**config.mk**
```make
export PLATFORM = ihp-sg13g2
export DESIGN_NAME = mutex_monitor_flat
export DESIGN_NICKNAME = d
export VERILOG_FILES = /design/src/rtl/mutex_monitor_if.sv /design/src/rtl/mutex_monitor.sv /design/src/flat_wrapper.sv
export SDC_FILE = /design/constraint.sdc
export NUM_CORES = 1
export LEC_CHECK = 0
export ABC_AREA = 1
export BUFFER_PORTS_ARGS = -buffer_cell sg13g2_buf_4
export CORE_AREA = 20 20 83 86
export CTS_BUF_LIST = sg13g2_buf_8
export DETAILED_ROUTE_END_ITERATION = 10
export DIE_AREA = 0 0 103 106
export GPL_TIMING_DRIVEN = 0
export HOLD_SLACK_MARGIN = 0.05
export PLACE_DENSITY = 0.59
export SLEW_MARGIN = 20
export SYNTH_ARGS = -nofsm -noshare
export SYNTH_HDL_FRONTEND = slang
export SYNTH_SLANG_ARGS = --single-unit
```
**constraint.sdc**
```tcl
create_clock -name clk -period 1.7 [get_ports clk]
set_input_delay 0.34 -clock clk [delete_from_list [all_inputs] [get_ports clk]]
set_output_delay 0.34 -clock clk [all_outputs]
set_load 0.01 [all_outputs]
```
**src/rtl/mutex_monitor_if.sv**
```systemverilog
// Monitor bundle for mutex_monitor: observed lines in,
// debounced violation status out.
interface mutex_monitor_if #(
  parameter int N     = 2,
  parameter int CNT_W = 8
);
  logic             en;
  logic             clr;
  logic [N-1:0]     sig;
  logic             err_pulse;
  logic             err_sticky;
  logic [CNT_W-1:0] err_count;
  logic [N-1:0]     first_vec;
  logic             first_valid;
  logic             in_violation;

  modport master (
    output en, clr, sig,
    input  err_pulse, err_sticky, err_count,
    input  first_vec, first_valid, in_violation
  );

  modport slave (
    input  en, clr, sig,
    output err_pulse, err_sticky, err_count,
    output first_vec, first_valid, in_violation
  );
endinterface

```
**src/rtl/mutex_monitor.sv**
```systemverilog
// Mutual-exclusion checker: flags multi-hot (or, in onehot mode,
// all-zero) samples, debounced into counted episodes.
module mutex_monitor #(
  parameter int N        = 2,
  parameter int CNT_W    = 8,
  parameter int MODE     = 0,
  parameter int DEBOUNCE = 1
) (
  input  logic            clk,
  input  logic            rst_n,
  mutex_monitor_if.slave  mon
);

  localparam int PW = $clog2(N + 1);
  localparam int RW = $clog2(DEBOUNCE + 1);
  localparam logic [RW-1:0] RUN_LAST = RW'(DEBOUNCE - 1);

  localparam logic [1:0] IDLE    = 2'd0;
  localparam logic [1:0] MONITOR = 2'd1;
  localparam logic [1:0] PENDING = 2'd2;
  localparam logic [1:0] FLAGGED = 2'd3;

  logic [1:0]       state_q, state_d;
  logic [RW-1:0]    run_q, run_d;
  logic             err_pulse_q, err_pulse_d;
  logic             err_sticky_q, err_sticky_d;
  logic [CNT_W-1:0] err_count_q, err_count_d;
  logic [N-1:0]     first_vec_q, first_vec_d;
  logic             first_valid_q, first_valid_d;
  logic             in_violation_q, in_violation_d;
  logic [PW-1:0]    pop;
  logic             v;
  logic             decl;

  // Violation decode: population count of the sampled lines
  always_comb begin
    pop = '0;
    for (int i = 0; i < N; i++) begin
      pop = pop + PW'(mon.sig[i]);
    end
    v = (pop > PW'(1)) ||
        ((MODE == 1) && (pop == '0));
  end

  // Debounce FSM; an idle monitor evaluates the enabling sample
  always_comb begin
    state_d = state_q;
    run_d   = run_q;
    decl    = 1'b0;
    if (!mon.en) begin
      state_d = IDLE;
      run_d   = '0;
    end else begin
      unique case (1'b1)
        (state_q == IDLE),
        (state_q == MONITOR): begin
          if (!v) begin
            state_d = MONITOR;
          end else if (DEBOUNCE == 1) begin
            state_d = FLAGGED;
            decl    = 1'b1;
          end else begin
            state_d = PENDING;
            run_d   = RW'(1);
          end
        end
        (state_q == PENDING): begin
          if (!v) begin
            state_d = MONITOR;
            run_d   = '0;
          end else if (run_q == RUN_LAST) begin
            state_d = FLAGGED;
            run_d   = '0;
            decl    = 1'b1;
          end else begin
            run_d = run_q + RW'(1);
          end
        end
        (state_q == FLAGGED): begin
          if (!v) state_d = MONITOR;
        end
        default: ;
      endcase
    end
  end

  // Status update: clear first, then a same-edge declaration
  always_comb begin
    err_pulse_d    = decl;
    err_sticky_d   = err_sticky_q;
    err_count_d    = err_count_q;
    first_vec_d    = first_vec_q;
    first_valid_d  = first_valid_q;
    in_violation_d = (state_d == PENDING) ||
                     (state_d == FLAGGED);
    if (mon.en && mon.clr) begin
      err_sticky_d  = 1'b0;
      err_count_d   = '0;
      first_vec_d   = '0;
      first_valid_d = 1'b0;
    end
    if (decl) begin
      err_sticky_d = 1'b1;
      if (err_count_d != '1) begin
        err_count_d = err_count_d + CNT_W'(1);
      end
      if (!first_valid_d) begin
        first_vec_d   = mon.sig;
        first_valid_d = 1'b1;
      end
    end
  end

  // State and status registers, synchronous active-low reset
  always_ff @(posedge clk) begin
    if (!rst_n) begin
      state_q        <= IDLE;
      run_q          <= '0;
      err_pulse_q    <= 1'b0;
      err_sticky_q   <= 1'b0;
      err_count_q    <= '0;
      first_vec_q    <= '0;
      first_valid_q  <= 1'b0;
      in_violation_q <= 1'b0;
    end else begin
      state_q        <= state_d;
      run_q          <= run_d;
      err_pulse_q    <= err_pulse_d;
      err_sticky_q   <= err_sticky_d;
      err_count_q    <= err_count_d;
      first_vec_q    <= first_vec_d;
      first_valid_q  <= first_valid_d;
      in_violation_q <= in_violation_d;
    end
  end

  assign mon.err_pulse    = err_pulse_q;
  assign mon.err_sticky   = err_sticky_q;
  assign mon.err_count    = err_count_q;
  assign mon.first_vec    = first_vec_q;
  assign mon.first_valid  = first_valid_q;
  assign mon.in_violation = in_violation_q;

endmodule
```
**src/flat_wrapper.sv**
```systemverilog
// flat-port wrapper written by rule: the top's interface ports become plain ports
module mutex_monitor_flat 
#(
  parameter int N        = 2,
  parameter int CNT_W    = 8,
  parameter int MODE     = 0,
  parameter int DEBOUNCE = 1
)
  (clk, rst_n, mon_en, mon_clr, mon_sig, mon_err_pulse, mon_err_sticky, mon_err_count, mon_first_vec, mon_first_valid, mon_in_violation);
  mutex_monitor_if #(.N(N), .CNT_W(CNT_W)) mon_i ();
  input  logic clk;
  input  logic rst_n;
  input wire logic [$bits(mon_i.en)-1:0] mon_en;
  input wire logic [$bits(mon_i.clr)-1:0] mon_clr;
  input wire logic [$bits(mon_i.sig)-1:0] mon_sig;
  output wire logic [$bits(mon_i.err_pulse)-1:0] mon_err_pulse;
  output wire logic [$bits(mon_i.err_sticky)-1:0] mon_err_sticky;
  output wire logic [$bits(mon_i.err_count)-1:0] mon_err_count;
  output wire logic [$bits(mon_i.first_vec)-1:0] mon_first_vec;
  output wire logic [$bits(mon_i.first_valid)-1:0] mon_first_valid;
  output wire logic [$bits(mon_i.in_violation)-1:0] mon_in_violation;
  assign mon_i.en = mon_en;
  assign mon_i.clr = mon_clr;
  assign mon_i.sig = mon_sig;
  assign mon_err_pulse = mon_i.err_pulse;
  assign mon_err_sticky = mon_i.err_sticky;
  assign mon_err_count = mon_i.err_count;
  assign mon_first_vec = mon_i.first_vec;
  assign mon_first_valid = mon_i.first_valid;
  assign mon_in_violation = mon_i.in_violation;
  mutex_monitor #(.N(N), .CNT_W(CNT_W), .MODE(MODE), .DEBOUNCE(DEBOUNCE)) u_core (.clk(clk), .rst_n(rst_n), .mon(mon_i));
endmodule
```
==> results_dict.tcl, run 1 <==
set metrics [dict create \
    status "completed" \
    core_um2 3770 \
    cts_hold_buf 0 \
    worstPathCellList "buf_4 -> nand3_1 -> nor2b_2 -> buf_1 -> nand4_1 -> nand2_1 -> nand2_2 -> nor2_2" \
    drtIter0Drc 59 \
    grt.overflow.total 0 \
    top_layer_used "Metal4" \
    hp-start "u_core.mon.first_vec[1]" \
    hold_class "reg2reg" \
    clkLatencyLatePin_ps 140 \
    first_pass_iters 4 \
    max_stage_delay_ps 180 \
    ant_nets 0 \
    taps 0 \
    die_area_um2 10900 \
    drcViolationCount 0 \
    wl_um 2400 \
    crit_family "simple AND/OR/NAND/NOR gates" \
    yosys.area.top_type "dfrbpq_1" \
    maxCapViolCount 0 \
    hold_viol_final 0 \
    worstMarginPinSlew_ps 177 \
    path_clk_slew_ps 20 \
    metal4_length_um 46 \
    fin_setup_tns_ps 0 \
    synthTopCellsByArea "dfrbpq_1 (55%), nand2_1 (11%), a21oi_1 (7.5%), nand2_2 (4.1%), nand3_1 (4.1%)" \
    power.density_nw_per_um2 453 \
    hold_ws_ps 306 \
    hold_depth 2 \
    drv_fanout 0 \
    finalWorstPathRequiredPeriod_ps 1110 \
    drv_slew 0 \
    ios 20 \
    wl_per_cell_um 18.9 \
    ys_seq_elements 15 \
    power.total_mw 0.843 \
    min_to "u_core.mon.first_vec[1]" \
    grt_usage_pct 3.58 \
    crit_buf_inv 2 \
    path_depth 8 \
    r2r_start "u_core.state_q[1]" \
    arrival_ps 1130 \
    rsz0062_at_grt "no" \
    synth_top_area_share_pct 55.0 \
    dp_hpwl_um 1970 \
    multiInputGateArea_um2 519 \
    start_kind "input port" \
    r2r_cells 7 \
    syn2layout_area_growth_pct 39.1 \
    critPathSlowestCell "buf_1" \
    yosysSeqAreaShare_pct 55.0 \
    netlist_instances 85 \
    nNetsFinal 134 \
    n_fill_cell 227 \
    rows 16 \
    setup_viol_count_final 0 \
    grt_pass1_wl_um 4010 \
    clock_sink_count 15 \
    relSlewSlack_pct 92.9 \
    r2r_slack_ps 730 \
    postCtsSetupBuffers 0 \
    cts_resized 0 \
    skew_ps 1.23 \
    period_share_pct 65.1 \
    syn_area_um2 1340 \
    grt_pass1_vias 635 \
    p_leak_nw 129 \
    yosys.cell_types.count 18 \
    seqCellArea_um2 735 \
    root_buffer "buf_8" \
    layout-drive-gt1-share_pct 28.3 \
    cts_buffer_depth 2 \
    crit_required_ps 1720 \
    io_buffers 19 \
    endpoint_kind "register" \
    start_util_pct 35.4 \
    max-vdd-ir-drop_mv 2.98 \
    die_h_um 106 \
    crit_fanout 8 \
    gp_congestion 0.488 \
    r2r_end "u_core.mon.err_count[6]" \
    cts.htree.levels 2 \
    grt_max_degree 9 \
    antenna_found_initial 0 \
    path_class "in2reg" \
    viasPerCell 4.89 \
    vias 621 \
    max_freq_ghz 0.903 \
    num_antenna_cells 0 \
    syn_area_per_cell_um2 15.7 \
    cts_buffers 5 \
    metal2_length_um 1360 \
    yosys_warnings 1 \
    wl_metal3_um 988 \
    die_w_um 103 \
    cts_tree "done" \
]
-- report_power, final --
group / total, mW / internal, mW / switching, mW
Clock: 0.315 / 0.217 / 0.0973
Combinational: 0.0383 / 0.0182 / 0.0201
Sequential: 0.490 / 0.488 / 0.00244
Total: 0.843 / 0.723 / 0.120
-- kinds of logic (layout without fill, tap and decap cells) --
group           count (synthesis)  after routing  share of synthesized area (%)
buf+inv                        10             38                           5.70
compound gates                 12             12                           8.14
flops                          15             15                           55.0
simple gates                   47             47                           30.7
other cells                     1             15                          0.543
-- cell type report --
| class | instances | share of cell area (%) |
|---|---|---|
| Sequential cell | 15 | 39.5 |
| Clock buffer | 5 | 6.34 |
| Multi-Input combinational cell | 59 | 27.9 |
| Tie cell | 15 | 5.85 |
| Inverter | 8 | 2.44 |
| Clock inverter | 1 | 0.293 |
| Timing Repair Buffer | 22 | 16.0 |
| Buffer | 2 | 1.66 |
-- flip-flops by register name, summed over array words and instances, names as in the netlist --
signal	cells
u_core.mon.err_count	8
u_core.mon.err_pulse	1
u_core.mon.err_sticky	1
u_core.mon.first_valid	1
u_core.mon.first_vec	2
u_core.state_q	2
-- through the flow --
| step | cell area, um2 | instances | utilization, % | setup slack [ps] |
|---|---|---|---|---|
| after floorplan | 1440 | 99 | - | 704 |
| after global placement | 1710 | 118 | 45.4 | 523 |
| after detailed placement | 1740 | 121 | 46.0 | 438 |
| after CTS | 1860 | 127 | 49.3 | 581 |
| after global routing | 1860 | 127 | 49.3 | 500 |
| final | 1860 | 127 | 49.3 | 593 |
-- metal layers --
metal	vias up	GRT usage, %
Metal5	-	0
Metal4	0	0
Metal3	14	5.20
Metal2	249	9.84
Metal1	358	-
-- worst min-delay path: stages (launching register included) --
cell and delay, ps:
dfrbpq_1 170, nand2_1 40, a21oi_1 60
-- cells in the final DEF (no fill, tap or decap) --
cell      netlist  layout
buf_8           1       6
nor2_1          5       5
nand4_1         2       2
a21oi_1        11      11
nor2_2          2       2
nand2b_2        1       1
inv_2           1       1
nor3_1          2       2
nor2b_2         2       2
o21ai_1         1       1
nand3_1         6       6
buf_1           1       4
nor2b_1         2       2
nand2_1        20      20
buf_4           0      19
dfrbpq_1       15      15
nand2_2         5       5
inv_1           7       8
tiehi           1      15
-- cells in the mapped netlist --
| cell type | count |
|---|---|
| buf_1 | 1 |
| nand2_2 | 5 |
| nand3_1 | 6 |
| tiehi | 1 |
| inv_2 | 1 |
| nor3_1 | 2 |
| inv_1 | 7 |
| a21oi_1 | 11 |
| dfrbpq_1 | 15 |
| o21ai_1 | 1 |
| buf_8 | 1 |
| nor2b_2 | 2 |
| nand2_1 | 20 |
| nor2b_1 | 2 |
| nor2_1 | 5 |
| nand4_1 | 2 |
| nand2b_2 | 1 |
| nor2_2 | 2 |
-- worst max-delay path by stage --
stage,from,to
5_1_grt,mon_en,u_core.mon.err_count[1]
3_3_place_gp,mon_en,u_core.mon.err_count[6]
4_1_cts,mon_en,u_core.mon.err_count[6]
2_1_floorplan,mon_sig[1],u_core.mon.err_count[6]
6_report,mon_en,u_core.mon.err_count[6]
3_5_place_dp,mon_en,u_core.mon.err_count[6]
(Power assumes the default switching activity.)
==> run 2, diff against run 1 <==
--- a/config.mk
+++ b/config.mk
@@ -13,7 +13,7 @@
 export DIE_AREA = 0 0 103 106
 export GPL_TIMING_DRIVEN = 0
 export HOLD_SLACK_MARGIN = 0.05
-export PLACE_DENSITY = 0.59
+export PLACE_DENSITY = 0.61
 export SLEW_MARGIN = 20
 export SYNTH_ARGS = -nofsm -noshare
 export SYNTH_HDL_FRONTEND = slang
==> constraint.sdc (replaced) <==
create_clock -name clk -period 1 [get_ports clk]
set_input_delay 0.2 -clock clk [delete_from_list [all_inputs] [get_ports clk]]
set_output_delay 0.2 -clock clk [all_outputs]
set_load 0.01 [all_outputs]
==> results_dict.tcl, run 2 (synthesis results as in run 1) <==
set metrics [dict create \
    start_util_pct 35.4 \
    grt_usage_pct 3.71 \
    use_metal2_pct 10.1 \
    drcViolationCount 0 \
    vias 655 \
    use_metal4_pct 0 \
    cts_hold_buf 0 \
    max-vdd-ir-drop_mv 2.57 \
    final_cell_mix "nand2_1 (20), buf_4 (19), dfrbpq_1 (15), tiehi (15), a21oi_1 (11)" \
    antenna_found_initial 0 \
    maxCapViolCount 0 \
    grt_pass1_wl_um 4110 \
    hold_class "in2reg" \
    clock_sink_count 15 \
    hold_ws_ps 218 \
    wl_per_cell_um 20.0 \
    die_h_um 106 \
    core_um2 3770 \
    die_w_um 103 \
    r2r_slack_ps 110 \
    largest_reg_flops 8 \
    skew_ps 1.53 \
    relSlewSlack_pct 92.8 \
    arrival_ps 930 \
    root_buffer "buf_8" \
    path_clk_slew_ps 20 \
    n_fill_cell 243 \
    hold_viol_final 0 \
    crit_fanout 8 \
    layout_commonest_cell "nand2_1" \
    drv_fanout 0 \
    ios 20 \
    grt_pass1_vias 660 \
    layout-drive-gt1-share_pct 29.1 \
    syn2layout_area_growth_pct 40.3 \
    path_class "in2reg" \
    endpoint_kind "register" \
    taps 0 \
    rows 16 \
    grt.overflow.total 0 \
    worstMarginPinSlew_ps 180 \
    power.total_mw 1.44 \
    first_pass_iters 4 \
    wl_um 2540 \
    cts_tree "done" \
    grt_busiest_layer "Metal2" \
    num_antenna_cells 0 \
    cts_buffers 5 \
    rsz0062_at_grt "no" \
    viasPerCell 5.16 \
    grtUsagemetal3_pct 5.43 \
    p_leak_nw 126 \
    drtIter0Drc 38 \
    worst_slack_ps 90.5 \
    finalWorstPathRequiredPeriod_ps 910 \
    gp_congestion 0.488 \
    place_ws_ps -102 \
    io_buffers 19 \
    setup_viol_count_final 0 \
    status "completed" \
    die_area_um2 10900 \
    crit_required_ps 1020 \
    power.density_nw_per_um2 767 \
    cts_buffer_depth 2 \
    start_kind "input port" \
    clkLatencyLatePin_ps 140 \
    max_freq_ghz 1.10 \
    cts.htree.levels 2 \
    period_share_pct 91.0 \
    nNetsFinal 134 \
    drv_slew 0 \
    ant_nets 0 \
    grt_max_degree 9 \
    dp_hpwl_um 2030 \
]
run 2: changes by cell type in the layout (fill, tap and decap cells not counted):
cell   change
buf_1      -1
buf_8      +1
run 2: cell type report:
cell class                 count  area (um2)  share of cell area (%)
sequential                    15         735                    39.2
multi-input combinational     59         519                    27.7
timing repair buffer          22         314                    16.7
clock buffer                   5         118                    6.29
tie                           15         109                    5.80
inverter                       8        45.4                    2.42
buffer                         2        30.8                    1.64
clock inverter                 1        5.44                   0.290
run 2: worst paths after layout:
path | from | endpoint | cells past startpoint
worst max-delay path | mon_en | u_core.mon.err_count[6] | 8
worst max register to register | u_core.mon.err_count[2] | u_core.mon.err_count[5] | 6
worst min-delay path | mon_en | u_core.state_q[0] | 3
worst min register to register | u_core.mon.first_vec[1] | u_core.mon.first_vec[1] | 2
run 2: stage by stage:
stage / TNS (ps) / cell area (um2) / utilization [%] / std cells
floorplan: 0 / 1440 / - / 99
global placement: -188 / 1710 / 45.4 / 118
detailed placement: -578 / 1740 / 46.0 / 121
CTS: 0 / 1860 / 49.3 / 127
global route: 0 / 1880 / 49.7 / 127
finish: 0 / 1880 / 49.7 / 127
run 2: timing repair:
action                     4_1_cts  5_1_grt
setup buffers                    0        0
resized for setup                0        3
setup endpoints to repair        0        8
run 2: power by group:
part / internal [mW] / switching, mW / total [mW]
Clock: 0.370 / 0.168 / 0.538
Combinational: 0.0333 / 0.0356 / 0.0688
Sequential: 0.829 / 0.00428 / 0.833
run 2: worst max-delay path: stages:
cell	delay (ps)
buf_4	60
nand2_2	60
buf_8	90
buf_1	160
nand4_1	120
nand2b_2	140
nor2b_2	60
nor2_2	40
run 2: metal layers:
metal	wire, um	part of all wire [%]	vias up
Metal2	1480	58	288
Metal3	1040	41	10
Metal4	17	0.67	0
Metal1	-	-	357
Metal5	0	0	-
==> run 3, diff against run 2 <==
--- a/config.mk
+++ b/config.mk
@@ -5,15 +5,13 @@
 export SDC_FILE = /design/constraint.sdc
 export NUM_CORES = 1
 export LEC_CHECK = 0
-export ABC_AREA = 1
 export BUFFER_PORTS_ARGS = -buffer_cell sg13g2_buf_4
-export CORE_AREA = 20 20 83 86
-export CTS_BUF_LIST = sg13g2_buf_8
+export CORE_AREA = 18 18 81 84
 export DETAILED_ROUTE_END_ITERATION = 10
-export DIE_AREA = 0 0 103 106
+export DIE_AREA = 0 0 99 102
 export GPL_TIMING_DRIVEN = 0
 export HOLD_SLACK_MARGIN = 0.05
-export PLACE_DENSITY = 0.61
+export PLACE_DENSITY = 0.59
 export SLEW_MARGIN = 20
 export SYNTH_ARGS = -nofsm -noshare
 export SYNTH_HDL_FRONTEND = slang
==> results_dict.tcl, run 3 <==
set metrics [dict create \
    cts_tree "done" \
    synthTopCellsByArea "dfrbpq_1 (58%), a21oi_1 (5.7%), nor2_1 (5.1%), nor3_1 (4.3%), nand2_1 (3.4%)" \
    dpl-instance-area_um2 1650 \
    crit_required_ps 1070 \
    start_kind "register" \
    grt_pass1_vias 640 \
    die_area_um2 10100 \
    drv_fanout 0 \
    clkLatencyLatePin_ps 180 \
    antenna_found_initial 0 \
    yosys.area.top_type "dfrbpq_1" \
    synth_top_area_share_pct 57.9 \
    taps 0 \
    first_pass_iters 4 \
    yosysSeqAreaShare_pct 57.9 \
    top_layer_used "Metal4" \
    arrival_ps 1070 \
    drcViolationCount 0 \
    layout-drive-gt1-share_pct 26.9 \
    metal4_length_um 77 \
    power.density_nw_per_um2 639 \
    num_antenna_cells 0 \
    crit_fanout 6 \
    dp_hpwl_um 1900 \
    largest_reg_flops 8 \
    ys_top_cells_by_count "dfrbpq_1 (15), nor2_1 (9), a21oi_1 (8), nand2_1 (6), nor3_1 (6)" \
    wl_per_cell_um 20.4 \
    ant_nets 0 \
    nNetsFinal 126 \
    setup_viol_count_final 1 \
    ios 20 \
    synthFlopType "dfrbpq_1" \
    syn2layout_area_growth_pct 39.0 \
    wl_um 2420 \
    clock_sink_count 15 \
    cts_buffers 5 \
    fin_cells 119 \
    relSlewSlack_pct 92.3 \
    drtIter0Drc 68 \
    cts.htree.levels 2 \
    skew_ps 4.75 \
    io_buffers 19 \
    grt_usage_pct 3.73 \
    finalWorstPathRequiredPeriod_ps 1000 \
    drv_slew 0 \
    ys_seq_elements 15 \
    endpoint_kind "register" \
    metal2_length_um 1380 \
    grt_max_degree 9 \
    synth_most_common_cell "dfrbpq_1" \
    core_um2 4010 \
    start_util_pct 31.7 \
    rows 17 \
    netlist_instances 74 \
    hold_viol_final 0 \
    path_clk_slew_ps 50 \
    vias 617 \
    die_w_um 99 \
    gp_congestion 0.455 \
    worstMarginPinSlew_ps 192 \
    worst_slack_ps -1.04 \
    path_class "reg2reg" \
    viasPerCell 5.18 \
    die_h_um 102 \
    grt.overflow.total 0 \
    cts_buffer_depth 2 \
    maxCapViolCount 0 \
    period_share_pct 100 \
    max-vdd-ir-drop_mv 2.97 \
    layout_commonest_cell "buf_4" \
    violations "negative setup slack" \
    p_leak_nw 147 \
    wl_metal3_um 965 \
    final_cell_mix "buf_4 (20), tiehi (15), dfrbpq_1 (13)" \
    syn_area_per_cell_um2 17.2 \
    syn_area_um2 1270 \
    dp.cells 108 \
    yosys.cell_types.count 23 \
    cts_hold_buf 0 \
    status "finished with violations" \
    fin_setup_tns_ps -1.04 \
    rsz0062_at_grt "yes" \
    final_cell_area_um2 1770 \
    hold_class "in2reg" \
    power.total_mw 1.13 \
    yosys_warnings 1 \
    grt_pass1_wl_um 3870 \
    root_buffer "buf_2" \
    max_freq_ghz 0.999 \
]
[run 3: cells by family (layout without fill, tap and decap cells)]
family,Yosys count,in the layout,share of synthesized area (%)
AND/OR/NAND/NOR,38,38,26.7
buffers and inverters,5,36,2.14
AO/OA/AOI/OAI,13,13,10.4
XOR/XNOR,2,2,2.29
flip-flops,15,15,57.9
other,1,15,0.571
[run 3: layout make-up]
class / count / area, um2
repair buffers: 25 / 328
flip-flops and latches: 15 / 738
fillers: 260 / 2240
clock buffers: 5 / 45.4
multi-input cells: 53 / 512
clock inverters: 1 / 5.44
inverters: 5 / 27.2
tie cells: 15 / 109
[run 3: stage by stage]
stage,hold slack (ps),util [%],worst slack [ps]
floorplan,287,-,-14.7
global placement,303,41.1,-261
detailed placement,307,41.3,-302
CTS,176,43.7,1.94
global route,157,44.0,-74.1
finish,177,44.0,-1.04
[run 3: worst paths after layout]
kind / startpoint / end / slack (ps) / cells after the start
worst min register to register: u_core.mon.err_sticky / u_core.mon.err_sticky / 320 / 2
worst min-delay path: rst_n / u_core.state_q[0] / 180 / 2
worst max-delay path: u_core.mon.err_count[1] / u_core.mon.err_count[6] / -1 / 6
worst max register to register: u_core.mon.err_count[1] / u_core.mon.err_count[6] / -1 / 6
[run 3: layer usage]
layer	up-vias	GRT usage [%]
Metal5	-	0
Metal4	0	0
Metal3	13	5.24
Metal2	261	10.2
Metal1	343	-
[run 3: power by group]
part / total [mW] / switching (mW) / internal (mW)
Combinational: 0.0625 / 0.0341 / 0.0284
Clock: 0.237 / 0.135 / 0.102
Sequential: 0.828 / 0.00377 / 0.824
Total: 1.13 / 0.173 / 0.954
[run 3: repair_timing]
item,4_1_cts,5_1_grt
setup buffers,3,2
gates resized for setup,4,0
endpoints found under the setup margin,7,8
pin swaps,4,6
[run 3: critical path: stages (launching register included)]
cell and delay [ps]:
dfrbpq_2 200, and2_1 80, nand4_1 90, buf_4 110, nor3_2 170, and4_1 200
nor3_1 40
